===== src/rtl/mac_driver.sv =====
// Operand sequencer / result collector for the single-shot 4x4 MAC.
// Optional per-transaction watchdog enabled by defining MAC_DRV_TIMEOUT_EN.
module mac_driver #(
  parameter int DEPTH   = 8,
  parameter int TIMEOUT = 15
) (
  input  logic                       clk,
  input  logic                       rst_n,
  input  logic                       ld_valid,
  input  logic [3:0]                 ld_a,
  input  logic [3:0]                 ld_b,
  output logic                       ld_ready,
  input  logic                       clr,
  input  logic                       start,
  output logic                       busy,
  output logic                       done,
  output logic [$clog2(DEPTH):0]     count,
  output logic [3:0]                 mac_in1,
  output logic [3:0]                 mac_in2,
  output logic                       mac_in_valid,
  input  logic [9:0]                 mac_out,
  input  logic                       mac_out_valid,
  input  logic [$clog2(DEPTH)-1:0]   res_rd_addr,
  output logic [9:0]                 res_rd_data,
  output logic [15:0]                acc,
  output logic                       timeout_err
);

  localparam int AW = $clog2(DEPTH);
  localparam int CW = AW + 1;

  if (DEPTH < 2 || DEPTH > 16 || (DEPTH & (DEPTH - 1)) != 0 ||
      TIMEOUT < 1 || TIMEOUT > 31) begin : g_bad_param
    $error("mac_driver: illegal DEPTH or TIMEOUT");
  end

  typedef enum logic [1:0] {IDLE, ISSUE, WAIT, DONE} state_t;

  state_t          r_state;
  logic [CW-1:0]   r_count;
  logic [AW-1:0]   r_ptr;
  logic [15:0]     r_acc;
  logic [3:0]      r_mac_in1;
  logic [3:0]      r_mac_in2;
  logic            r_mac_in_valid;
  logic            r_done;
  logic            r_timeout_err;
  logic [7:0]      r_op  [DEPTH];
  logic [9:0]      r_res [DEPTH];
`ifdef MAC_DRV_TIMEOUT_EN
  logic [4:0]      r_wcnt;
`endif

  logic            w_ld_ready;
  logic            w_ld_fire;
  logic            w_last;

  assign w_ld_ready = (r_state == IDLE) && (r_count < CW'(DEPTH));
  assign w_ld_fire  = w_ld_ready && ld_valid && !clr;
  assign w_last     = ({1'b0, r_ptr} == (r_count - CW'(1)));

  always_ff @(posedge clk or negedge rst_n) begin
    if (!rst_n) begin
      r_state        <= IDLE;
      r_count        <= '0;
      r_ptr          <= '0;
      r_acc          <= '0;
      r_mac_in1      <= '0;
      r_mac_in2      <= '0;
      r_mac_in_valid <= 1'b0;
      r_done         <= 1'b0;
      r_timeout_err  <= 1'b0;
`ifdef MAC_DRV_TIMEOUT_EN
      r_wcnt         <= '0;
`endif
    end else begin
      r_mac_in_valid <= 1'b0;
      r_mac_in1      <= '0;
      r_mac_in2      <= '0;
      case (r_state)
        IDLE: begin
          if (clr) begin
            r_count       <= '0;
            r_acc         <= '0;
            r_timeout_err <= 1'b0;
          end else begin
            if (w_ld_fire) r_count <= r_count + CW'(1);
            if (start) begin
              r_acc   <= '0;
              r_ptr   <= '0;
              r_state <= (r_count != '0) ? ISSUE : DONE;
            end
          end
        end
        ISSUE: begin
          r_mac_in_valid <= 1'b1;
          r_mac_in1      <= r_op[r_ptr][7:4];
          r_mac_in2      <= r_op[r_ptr][3:0];
`ifdef MAC_DRV_TIMEOUT_EN
          r_wcnt         <= '0;
`endif
          r_state        <= WAIT;
        end
        WAIT: begin
          if (mac_out_valid) begin
            r_acc <= r_acc + {6'd0, mac_out};
            if (w_last) begin
              r_state <= DONE;
            end else begin
              r_ptr   <= r_ptr + AW'(1);
              r_state <= ISSUE;
            end
          end
`ifdef MAC_DRV_TIMEOUT_EN
          else if (r_wcnt == 5'(TIMEOUT - 1)) begin
            r_timeout_err <= 1'b1;
            r_state       <= DONE;
          end else begin
            r_wcnt <= r_wcnt + 5'd1;
          end
`endif
        end
        // DONE spans two cycles so busy stays high until the done pulse ends
        DONE: begin
          if (!r_done) begin
            r_done <= 1'b1;
          end else begin
            r_done  <= 1'b0;
            r_state <= IDLE;
          end
        end
        default: r_state <= IDLE;
      endcase
    end
  end

  // Buffers hold data only; count==0 after reset makes their contents irrelevant
  always_ff @(posedge clk) begin
    if (w_ld_fire) r_op[r_count[AW-1:0]] <= {ld_a, ld_b};
    if (r_state == WAIT && mac_out_valid) r_res[r_ptr] <= mac_out;
  end

  assign ld_ready     = w_ld_ready;
  assign busy         = (r_state != IDLE);
  assign done         = r_done;
  assign count        = r_count;
  assign mac_in1      = r_mac_in1;
  assign mac_in2      = r_mac_in2;
  assign mac_in_valid = r_mac_in_valid;
  assign res_rd_data  = r_res[res_rd_addr];
  assign acc          = r_acc;
`ifdef MAC_DRV_TIMEOUT_EN
  assign timeout_err  = r_timeout_err;
`else
  assign timeout_err  = 1'b0;
`endif

endmodule


===== config.mk =====
export PLATFORM = ihp-sg13g2
export DESIGN_NAME = mac_driver
export DESIGN_NICKNAME = d
export VERILOG_FILES = /design/src/rtl/mac_driver.sv
export SDC_FILE = /design/constraint.sdc
export NUM_CORES = 1
export LEC_CHECK = 0
export ABC_AREA = 1
export BUFFER_PORTS_ARGS = -buffer_cell sg13g2_buf_2
export CORE_ASPECT_RATIO = 0.7
export CORE_MARGIN = 22
export CORE_UTILIZATION = 34
export DETAILED_ROUTE_END_ITERATION = 10
export SLEW_MARGIN = 10
export SYNTH_ARGS = -nofsm -noshare
export SYNTH_HDL_FRONTEND = slang
export SYNTH_SLANG_ARGS = --single-unit

===== constraint.sdc =====
create_clock -name clk -period 5.6 [get_ports clk]
set_input_delay 1.12 -clock clk [delete_from_list [all_inputs] [get_ports clk]]
set_output_delay 1.12 -clock clk [all_outputs]
set_load 0.02 [all_outputs]

Word level (Yosys, flattened, before mapping):

Memories as Yosys holds them, arrays and structs flattened.
Cells that the tools add are included.

* word-level logic and storage cells: 65
* RAM bits: 144
* memories: 2
* register bits: 35

Memory list
* r_res: depth 8, bits a word 10, rd ports 1, clocked after Yosys merged registers in 0, write ports 1, RTL line 49 `logic [9:0] r_res [DEPTH];`
* r_op: depth 8, bits a word 8, rd ports 1, clocked after Yosys merged registers in 0, write ports 1, RTL line 48 `logic [7:0] r_op [DEPTH];`

* $add $sub $neg: 4
* order comparisons: 1
* multiplexer cells: 26
* equal/unequal tests: 10
* reductions and logical operators: 14

Operators by type and width (number)
* $mux W16: 3
* $pmux W16 S2: 1
* $add A16 B10 Y16: 1
* $mux W4: 4
* $mux W2: 6
* $mux W3: 4
* $ne A2 B2 Y1 const B: 5
* $pmux W2 S4: 1
* $mux W1: 6
* $pmux W3 S2: 1
* $reduce_bool A2 Y1: 3
* $reduce_and A5 Y1: 1
* $add A4 B1 Y4 const B: 1
* $eq A2 B2 Y1 const B: 2
* $eq A3 B4 Y1: 1
* $logic_and A1 B1 Y1: 4
* $lt A4 B4 Y1 const B: 1
* $reduce_and A4 Y1: 1
* $reduce_bool A4 Y1: 1
* $sub A4 B1 Y4 const B: 1
* $add A3 B1 Y3 const B: 1
* $ne A3 B3 Y1 const B: 1
* $reduce_and A3 Y1: 1
* $eq A2 B1 Y1 const B: 1
* 3 further kinds: 3

Depth between registers and ports, before layout:

Gate-level depths: netlist of run 1.

* word-level depth: 6
* mapped depth: 17
* mapped depth without buffers: 17

Worst setup path after synthesis of run 1:

Ideal clock, no wire load.

* path kind: input-to-output
* start: in res_rd_addr[2]
* end: out res_rd_data[0]
* buffers on the path: 2
* arrival: 1.755 ns
* setup slack: 2.725 ns
* data required time: 4.480 ns
* stages: 6
* cell sequence: buf_1 buf_1 o21ai_1 a21o_1 o21ai_1 mux2_1

* longest elaborated chain between the ends: 1

RTL lines
* start: declaration: RTL line 23 `input logic [$clog2(DEPTH)-1:0] res_rd_addr,`
* $mem_v2 Z8 W10
* end: declaration: RTL line 24 `output logic [9:0] res_rd_data,`

Every way passes these cells.

Final worst setup path of run 1:

* start: in res_rd_addr[2]
* end: out res_rd_data[9]

Same word-level chain as after synthesis.

==> impl_metrics.ini, run 1 <==
[outcome]
outcome = finished, violations left
violations = max-fanout violations

[drt]
drc_errors = 0
drt_pass1_iterations = 4
vias = 7005
ant_nets = 0
metal2_length_mm = 15.33
routedWlPerCell_um = 25.39
wl_metal3_mm = 16.27
wl_metal4_um = 244
routed_wl_mm = 31.84
drtIter0Drc = 298
vias_per_cell = 5.586

[cells_and_area]
diodes = 0
fin_cells = 1254
fin_nets = 1270
fin_util = 0.4241
mostFrequentLayoutCells = 241 x o21ai_1, 206 x nand2_1, 179 x dfrbpq_1
final_common_cell = o21ai_1
drive_gt1_frac = 0.1053
fill_cells = 2696
area_delta_synth_final_pct = 22.04

[placed_design]
dp.final_hpwl_mm = 24.52
portBuffers = 68
place_congestion = 0.5153
dp.cells = 1192

[clocking]
clk_latency_ns = 0.37
cts_buffers = 49
cts-root-buf = buf_8
cts_resized = 0
clock_sinks = 179
cts_tree = built
hold_buffers = 0
postCtsSetupRepairBufs = 0
h-tree-depth = 5
cts.clk_slew.worst_paths_ns = 0.03
clockBufferDepth = 3

[die]
dieArea_um2 = 65950
coreArea_um2 = 44070
die_x_um = 297.7
num_rows = 46
initial_core_util = 0.3475
fp.dieH_um = 221.6
n_tap_cell = 0
pin_count = 70

[critical_path]
arrival_ns = 2.33
cp.required_ns = 4.48
start_kind = primary input
crit_path_end_kind = primary output
worst-setup-path-type = in2out
critPathMaxFanout = 8

[timing]
grt_setup_unrepaired = false
hold_viol = 0
fin_crit_ns = 3.454
max_freq_mhz = 289.5
drv_fanout = 1
setup_viol = 0
maxSlewViolCount = 0
finalSetupTns_ns = 0
tightest_slew_ns = 0.6594
clock_skew_ns = 0.006945
finalCritPeriodShare = 0.6168
slew_headroom = 0.7370
worst_hold_slack_ns = 0.2869

[synth]
netlist_instances = 961
synth_seq_cells = 179
post_synth.cell_area_avg_um2 = 15.94
synth_warnings = 1
synth_flop_cell = dfrbpq_1
synth_cell_types = 28
ys_seq_area_frac = 0.5726
synth_area_um2 = 15310

[power_and_ir_drop]
power_density_nw_per_um2 = 238.7
peakVddDrop_mv = 2.255
p_leak_nw = 1681
power_mw = 4.462

[flow_run]
maxCapViolations = 0

[grt]
grt_pass1_vias = 7236
grt_overflow = 0
antenna_found_initial = 0
grt_max_degree = 17
grt_pass1_wl_mm = 48.65
groute.usage.overall = 0.06398

[hold_path]
hold_path_class = reg2reg
[critical path, stage by stage]
cell and delay, ns:
buf_2 0.07, inv_1 0.12, buf_1 0.19, buf_1 0.18, buf_1 0.19, a21oi_1 0.10, o21ai_1 0.05, o21ai_1 0.07
mux2_1 0.14, buf_2 0.11
[stage by stage]
| step | worst slack, ns | instance area, µm² |
|---|---|---|
| global route | 2.035 | 18690 |
| floorplan | 2.725 | 16350 |
| global placement | 2.195 | 17110 |
| detailed placement | 2.170 | 17110 |
| finish | 2.146 | 18690 |
| CTS | 2.171 | 18690 |
[layout make-up]
class	count	area (µm²)	area share
tie	145	1052	0.05631
timing repair buffer	135	1103	0.05903
clock buffer	49	1504	0.08049
sequential	179	8769	0.4692
inverter	91	495.3	0.02650
clock inverter	13	70.76	0.003786
multi-input combinational	642	5694	0.3047
[path summary, 6_finish.rpt]
kind | cells past startpoint | slack (ns) | endpoint | from
max | 10 | 2.15 | res_rd_data[9] | res_rd_addr[2]
max in group asynchronous | 4 | 3.85 | mac_in2[3] | rst_n
min in group asynchronous | 1 | 0.96 | acc[13] | rst_n
min | 2 | 0.29 | r_op[7][1] | r_op[7][1]
max reg2reg | 9 | 3.63 | r_res[2][1] | r_state[1]
min reg2reg | 2 | 0.29 | r_op[7][1] | r_op[7][1]
[synth_stat cells, drive strengths merged (4+ instances only)]
cell type / instances / share of area
a21o: 10 / 0.0083
a21oi: 34 / 0.020
a221oi: 11 / 0.010
a22oi: 11 / 0.0078
and2: 6 / 0.0036
buf: 47 / 0.022
dfrbpq: 179 / 0.57
inv: 91 / 0.032
mux2: 10 / 0.012
nand2: 216 / 0.10
nand2b: 8 / 0.0051
nand3: 14 / 0.0083
nand3b: 7 / 0.0058
nand4: 4 / 0.0028
nor2: 49 / 0.023
nor2b: 5 / 0.0034
nor3: 6 / 0.0045
o21ai: 241 / 0.14
xor2: 5 / 0.0047
[where the power goes]
part / internal [mW] / switching, mW
Combinational: 0.281 / 0.486
Sequential: 2.26 / 0.152
Clock: 0.854 / 0.427
[per-layer routing]
metal   global-route usage  share of wire  vias up
Metal5                   0              0        -
Metal4                   0         0.0077        0
Metal3              0.1185           0.51       74
Metal2              0.1391           0.48     3170
Metal1                   -              -     3761
[logic make-up after synthesis]
kind of cell,synth area share
AO/OA/AOI/OAI,0.1894
buffers and inverters,0.05462
XOR/XNOR,0.007583
other,0.0009479
multiplexers,0.01185
flip-flops,0.5726
AND/OR/NAND/NOR,0.1629
[sequential cells by signal, summed over array words and instances (netlist names), 2 cells and up]
name,cells
acc,16
r_op,64
mac_in2,4
r_state,2
mac_in1,4
r_res,80
r_ptr,3
count,4
No activity file was read; power rests on OpenSTA's default activity.
==> inputs of run 2 (changes only) <==
- ABC_AREA: 1 -> 0
- clock period: 5.6 -> 3.05 ns (I/O delays scaled with it)
==> run 2 against run 1 <==
Compared with the run above:
- power up 94%
- clock-buffer cell count unchanged
- sequential power rose by 88%
- largest power group unchanged
- the run still ends with max-fanout violations unresolved
==> impl_metrics.ini, run 2 <==
[synth]
synth_top_area_frac = 0.5512
synthTopCellsByArea = dfrbpq_1 55%, mux2_1 19%, mux4_1 5.3%
synth_warnings = 1
synth_cell_types = 35
post_synth.cell_area_avg_um2 = 21.71
ys_seq_area_frac = 0.5512
synth_area_leader_cell = dfrbpq_1
synth_area_um2 = 15910
synth_seq_cells = 179
netlist_instances = 733
synth_flop_cell = dfrbpq_1
synth_commonest_cells = 179 x dfrbpq_1, 164 x mux2_1, 66 x buf_1
synth.most_common_cell = dfrbpq_1

[cells_and_area]
largest_reg_flops = 80
drive_gt1_frac = 0.1255
largest-register = r_res
mostFrequentLayoutCells = 179 x dfrbpq_1, 164 x mux2_1, 144 x tiehi
area_delta_synth_final_pct = 20.05
final_common_cell = dfrbpq_1
fin_cells = 1004
diodes = 0
fin_nets = 1020

[timing]
worst_hold_slack_ns = 0.3145
hold_viol = 0
finalCritPeriodShare = 0.7179
max_freq_mhz = 456.7
maxSlewViolCount = 0
slew_headroom = 0.7765
fin_crit_ns = 2.190
worst_slack_ns = 0.8604
drv_fanout = 1
clock_skew_ns = 0.01116
finalSetupTns_ns = 0
grt_setup_unrepaired = false
setup_viol = 0
tightest_slew_ns = 0.5604

[die]
n_tap_cell = 0
coreArea_um2 = 45880
die_x_um = 302.6
fp.dieH_um = 225.0
pin_count = 70
initial_core_util = 0.3468
num_rows = 47
dieArea_um2 = 68070

[placed_design]
dp_slack_ns = 0.6039
portBuffers = 68
dp.cells = 942
place_congestion = 0.5042
dp.final_hpwl_mm = 22.33

[clocking]
cts_resized = 0
clock_sinks = 179
cts_tree = built
clk_latency_ns = 0.38
hold_buffers = 0
cts-root-buf = buf_8
cts_buffers = 49
postCtsSetupRepairBufs = 0
h-tree-depth = 5
clockBufferDepth = 3
cts.clk_slew.worst_paths_ns = 0.03

[drt]
wl_metal3_mm = 15.28
vias = 5960
wl_metal4_um = 300
drtIter0Drc = 294
drt_pass1_iterations = 4
ant_nets = 0
metal2_length_mm = 15.03
vias_per_cell = 5.936
routedWlPerCell_um = 30.48
routed_wl_mm = 30.60
drc_errors = 0

[critical_path]
critPathMaxFanout = 7
r2r_setup_slack_ns = 1.13
cp.required_ns = 2.44
arrival_ns = 1.58
crit_path_end_kind = primary output
start_kind = primary input
worst-setup-path-type = in2out

[grt]
antenna_found_initial = 0
grt_overflow = 0
grt_pass1_vias = 6513
groute.usage.overall = 0.05925
grt_pass1_wl_mm = 46.69
grt_max_degree = 17

[power_and_ir_drop]
peakVddDrop_mv = 4.614
power_mw = 8.653
p_leak_nw = 1801
power_density_nw_per_um2 = 453.0

[hold_path]
hold_path_class = reg2reg

[outcome]
outcome = finished, violations left
violations = max-fanout violations

[flow_run]
maxCapViolations = 0
==> run 2: changes by cell type after synthesis, sizes merged, moves of 13 or more <==
cell / change
o21ai: -205
nand2: -185
buf: +24
inv: -72
nor3: +13
mux4: +22
nor2: -13
mux2: +156
==> run 2: final timing paths <==
kind | from | endpoint | depth (start not counted)
max | res_rd_addr[2] | res_rd_data[8] | 5
min | r_op[3][3] | r_op[3][3] | 1
max reg2reg | acc[1] | acc[12] | 8
min reg2reg | r_op[3][3] | r_op[3][3] | 1
max in group asynchronous | rst_n | acc[4] | 3
min in group asynchronous | rst_n | acc[6] | 1
==> run 2: cell type report <==
type / instances / area [µm²]
clock inverter: 13 / 70.76
inverter: 19 / 103.4
clock buffer: 49 / 1504
timing repair buffer: 137 / 1121
fill: 2661 / 26780
tie: 145 / 1052
sequential: 179 / 8769
multi-input combinational: 462 / 6479
==> run 2: metal layers <==
| metal | part of all wire | track usage | up-vias |
|---|---|---|---|
| Metal1 | - | - | 3154 |
| Metal3 | 0.50 | 0.1083 | 65 |
| Metal5 | 0 | 0 | - |
| Metal4 | 0.0098 | 0 | 0 |
| Metal2 | 0.49 | 0.1306 | 2741 |
==> run 2: logic make-up (layout without fill, tap and decap cells) <==
logic type	after synthesis	count (layout)	share of synthesized area
other cells	2	145	0.0009123
flops	179	179	0.5512
mux	188	188	0.2422
simple gates	160	160	0.08804
xor+xnor	11	11	0.01004
compound gates	103	103	0.06690
buf+inv	90	218	0.04071
==> run 2: per-stage QoR <==
step,utilization,instance area (µm²)
finish,0.4163,19100
global route,0.4163,19100
CTS,0.4163,19100
floorplan,-,16950
global placement,0.3820,17530
detailed placement,0.3820,17530
==> run 2: worst max-delay path, cell delays in order <==
cell and delay (ns):
buf_2 0.16, buf_2 0.25, mux4_1 0.28, mux2_1 0.16, buf_2 0.11
==> run 2: report_power, final <==
| group | switching (mW) | internal [mW] | total (mW) |
|---|---|---|---|
| Combinational | 0.884 | 0.894 | 1.78 |
| Clock | 0.782 | 1.57 | 2.35 |
| Sequential | 0.303 | 4.22 | 4.52 |
==> inputs of run 3 (changes only) <==
- clock period: 3.05 -> 1.9 ns (I/O delays scaled with it)
==> run 3 against run 2 <==
Compared with the run above:
- the flow still finishes with violations (max-fanout violations)
- die area unchanged
- clock-buffer cell count unchanged
- hold slack got worse by 0.077 ns
- sequential share of layout area decreased by 0.43 points
- power increased by 61%
- design area increased by 0.94%
- utilization increased by 0.39 points
==> impl_metrics.ini, run 3 (same netlist as run 2, synthesis figures left out) <==
[die]
initial_core_util = 0.3468
num_rows = 47
n_tap_cell = 0
pin_count = 70
die_x_um = 302.6
dieArea_um2 = 68070
fp.dieH_um = 225.0
coreArea_um2 = 45880

[outcome]
violations = max-fanout violations
outcome = finished, violations left

[clocking]
clockBufferDepth = 3
clock_sinks = 179
postCtsSetupRepairBufs = 0
cts_buffers = 49
cts-root-buf = buf_8
cts_tree = built
cts.clk_slew.worst_paths_ns = 0.03
clk_latency_ns = 0.37
h-tree-depth = 5
hold_buffers = 0
cts_resized = 0

[drt]
drt_pass1_iterations = 4
routed_wl_mm = 30.08
drtIter0Drc = 211
dr.max_layer_used = Metal4
wl_metal3_mm = 14.99
ant_nets = 0
metal2_length_mm = 14.92
vias = 5977
drc_errors = 0
wl_metal4_um = 166
vias_per_cell = 5.848
routedWlPerCell_um = 29.43

[timing]
fin_crit_ns = 1.685
tightest_slew_ns = 0.3414
worst_slack_ns = 0.2146
drv_fanout = 1
maxSlewViolCount = 0
grt_setup_unrepaired = false
slew_headroom = 0.8638
finalCritPeriodShare = 0.8870
hold_viol = 0
clock_skew_ns = 0.006091
setup_viol = 0
max_freq_mhz = 593.3

[power_and_ir_drop]
p_clk_frac = 0.270
p_leak_nw = 1784
pwr-share-seq = 0.522
peakVddDrop_mv = 7.270
power_switching_mw = 3.169
power_density_nw_per_um2 = 722.4
switching_share = 0.2275
intPower_mw = 10.76
power_frac_comb = 0.208
power_mw = 13.93

[cells_and_area]
final_common_cell = dfrbpq_1
final_area_um2 = 19280
regArea_um2 = 8769
largest-register = r_res
fill_cells = 2689
fin_nets = 1038
largest_reg_flops = 80
mostFrequentLayoutCells = 179 x dfrbpq_1, 164 x mux2_1, 144 x tiehi
area_delta_synth_final_pct = 21.18
multi_input_area_um2 = 6479
drive_gt1_frac = 0.1341
diodes = 0

[flow_run]
maxCapViolations = 0

[critical_path]
r2r_cells = 10
path_cells = a22oi_1 > o21ai_1 > a221oi_1 > buf_2 > a221oi_1 > nor3_1 > a221oi_1 > buf_2 > nand4_1 > nand4_1
start_kind = flip-flop
critPathMaxFanout = 5
critPathMostFrequentCell = a221oi_1
arrival_ns = 1.94
r2r_start = acc[1]
slowest_delay_ns = 0.27
crit_slowest_cell = a221oi_1
cp.required_ns = 2.15
crit_path_end_kind = flip-flop
worst-setup-path-type = reg2reg
crit_start = acc[1]

[grt]
grt_pass1_wl_mm = 46.26
grt_max_degree = 17
grt_pass1_vias = 6495
grt_overflow = 0
groute.usage.overall = 0.05840
antenna_found_initial = 0

[placed_design]
portBuffers = 68
place_congestion = 0.5019
place_area_um2 = 17700
dp.final_hpwl_mm = 22.42
dp_slack_ns = -0.03878

[hold_path]
hold_path_class = in2async
[run 3: cell count changes in the layout (fill, tap and decap cells not counted), sizes merged]
| cell | before | now |
|---|---|---|
| buf | 186 | 204 |
[run 3: critical path: cells and delay by family, from the launching register on]
family / cells / cell delay [ns]
AOI/OAI and AO/OA: 5 / 0.76
and+or+nand+nor: 3 / 0.31
buffers and inverters: 2 / 0.27
DFF: 1 / 0.23
[run 3: layer usage]
metal   track usage  vias up
Metal5            0        -
Metal4            0        0
Metal3       0.1064       55
Metal2       0.1292     2727
Metal1            -     3195
[run 3: power by group through the flow]
| stage | registers, mW | logic [mW] | clock network, mW |
|---|---|---|---|
| 2_1_floorplan | 7.19 | 2.07 | 0 |
| 3_3_place_gp | 7.30 | 2.86 | 0 |
| 3_5_place_dp | 7.32 | 2.89 | 0 |
| 4_1_cts | 7.27 | 2.92 | 3.81 |
| 5_1_grt | 7.38 | 3.19 | 3.97 |
| 6_report | 7.26 | 2.90 | 3.77 |
[run 3: metrics by stage]
stage	setup TNS [ns]	hold slack, ns	util	instances
after global placement	-0.006074	0.2975	0.3857	959
after detailed placement	-0.05700	0.3031	0.3857	959
final	0	0.2374	0.4202	1022
after global routing	0	0.2172	0.4202	1022
after CTS	0	0.2023	0.4200	1021
after floorplan	0	0.2835	-	876
[run 3: path summary, 6_finish.rpt]
| path | to | slack, ns |
|---|---|---|
| max | acc[9] | 0.21 |
| max in group asynchronous | mac_in2[3] | 1.18 |
| min in group clk | count[3] | 0.24 |
| min | acc[6] | 0.24 |
| min reg2reg | acc[14] | 0.31 |
| max reg2reg | acc[9] | 0.21 |
[run 3: area by class of cell]
type                    count  share of cell area
clock buffers              49             0.07802
clock inverters            13            0.003670
inverters                  19            0.005364
multi-input cells         462              0.3361
flip-flops and latches    179              0.4548
tie cells                 145             0.05458
repair buffers            155             0.06748
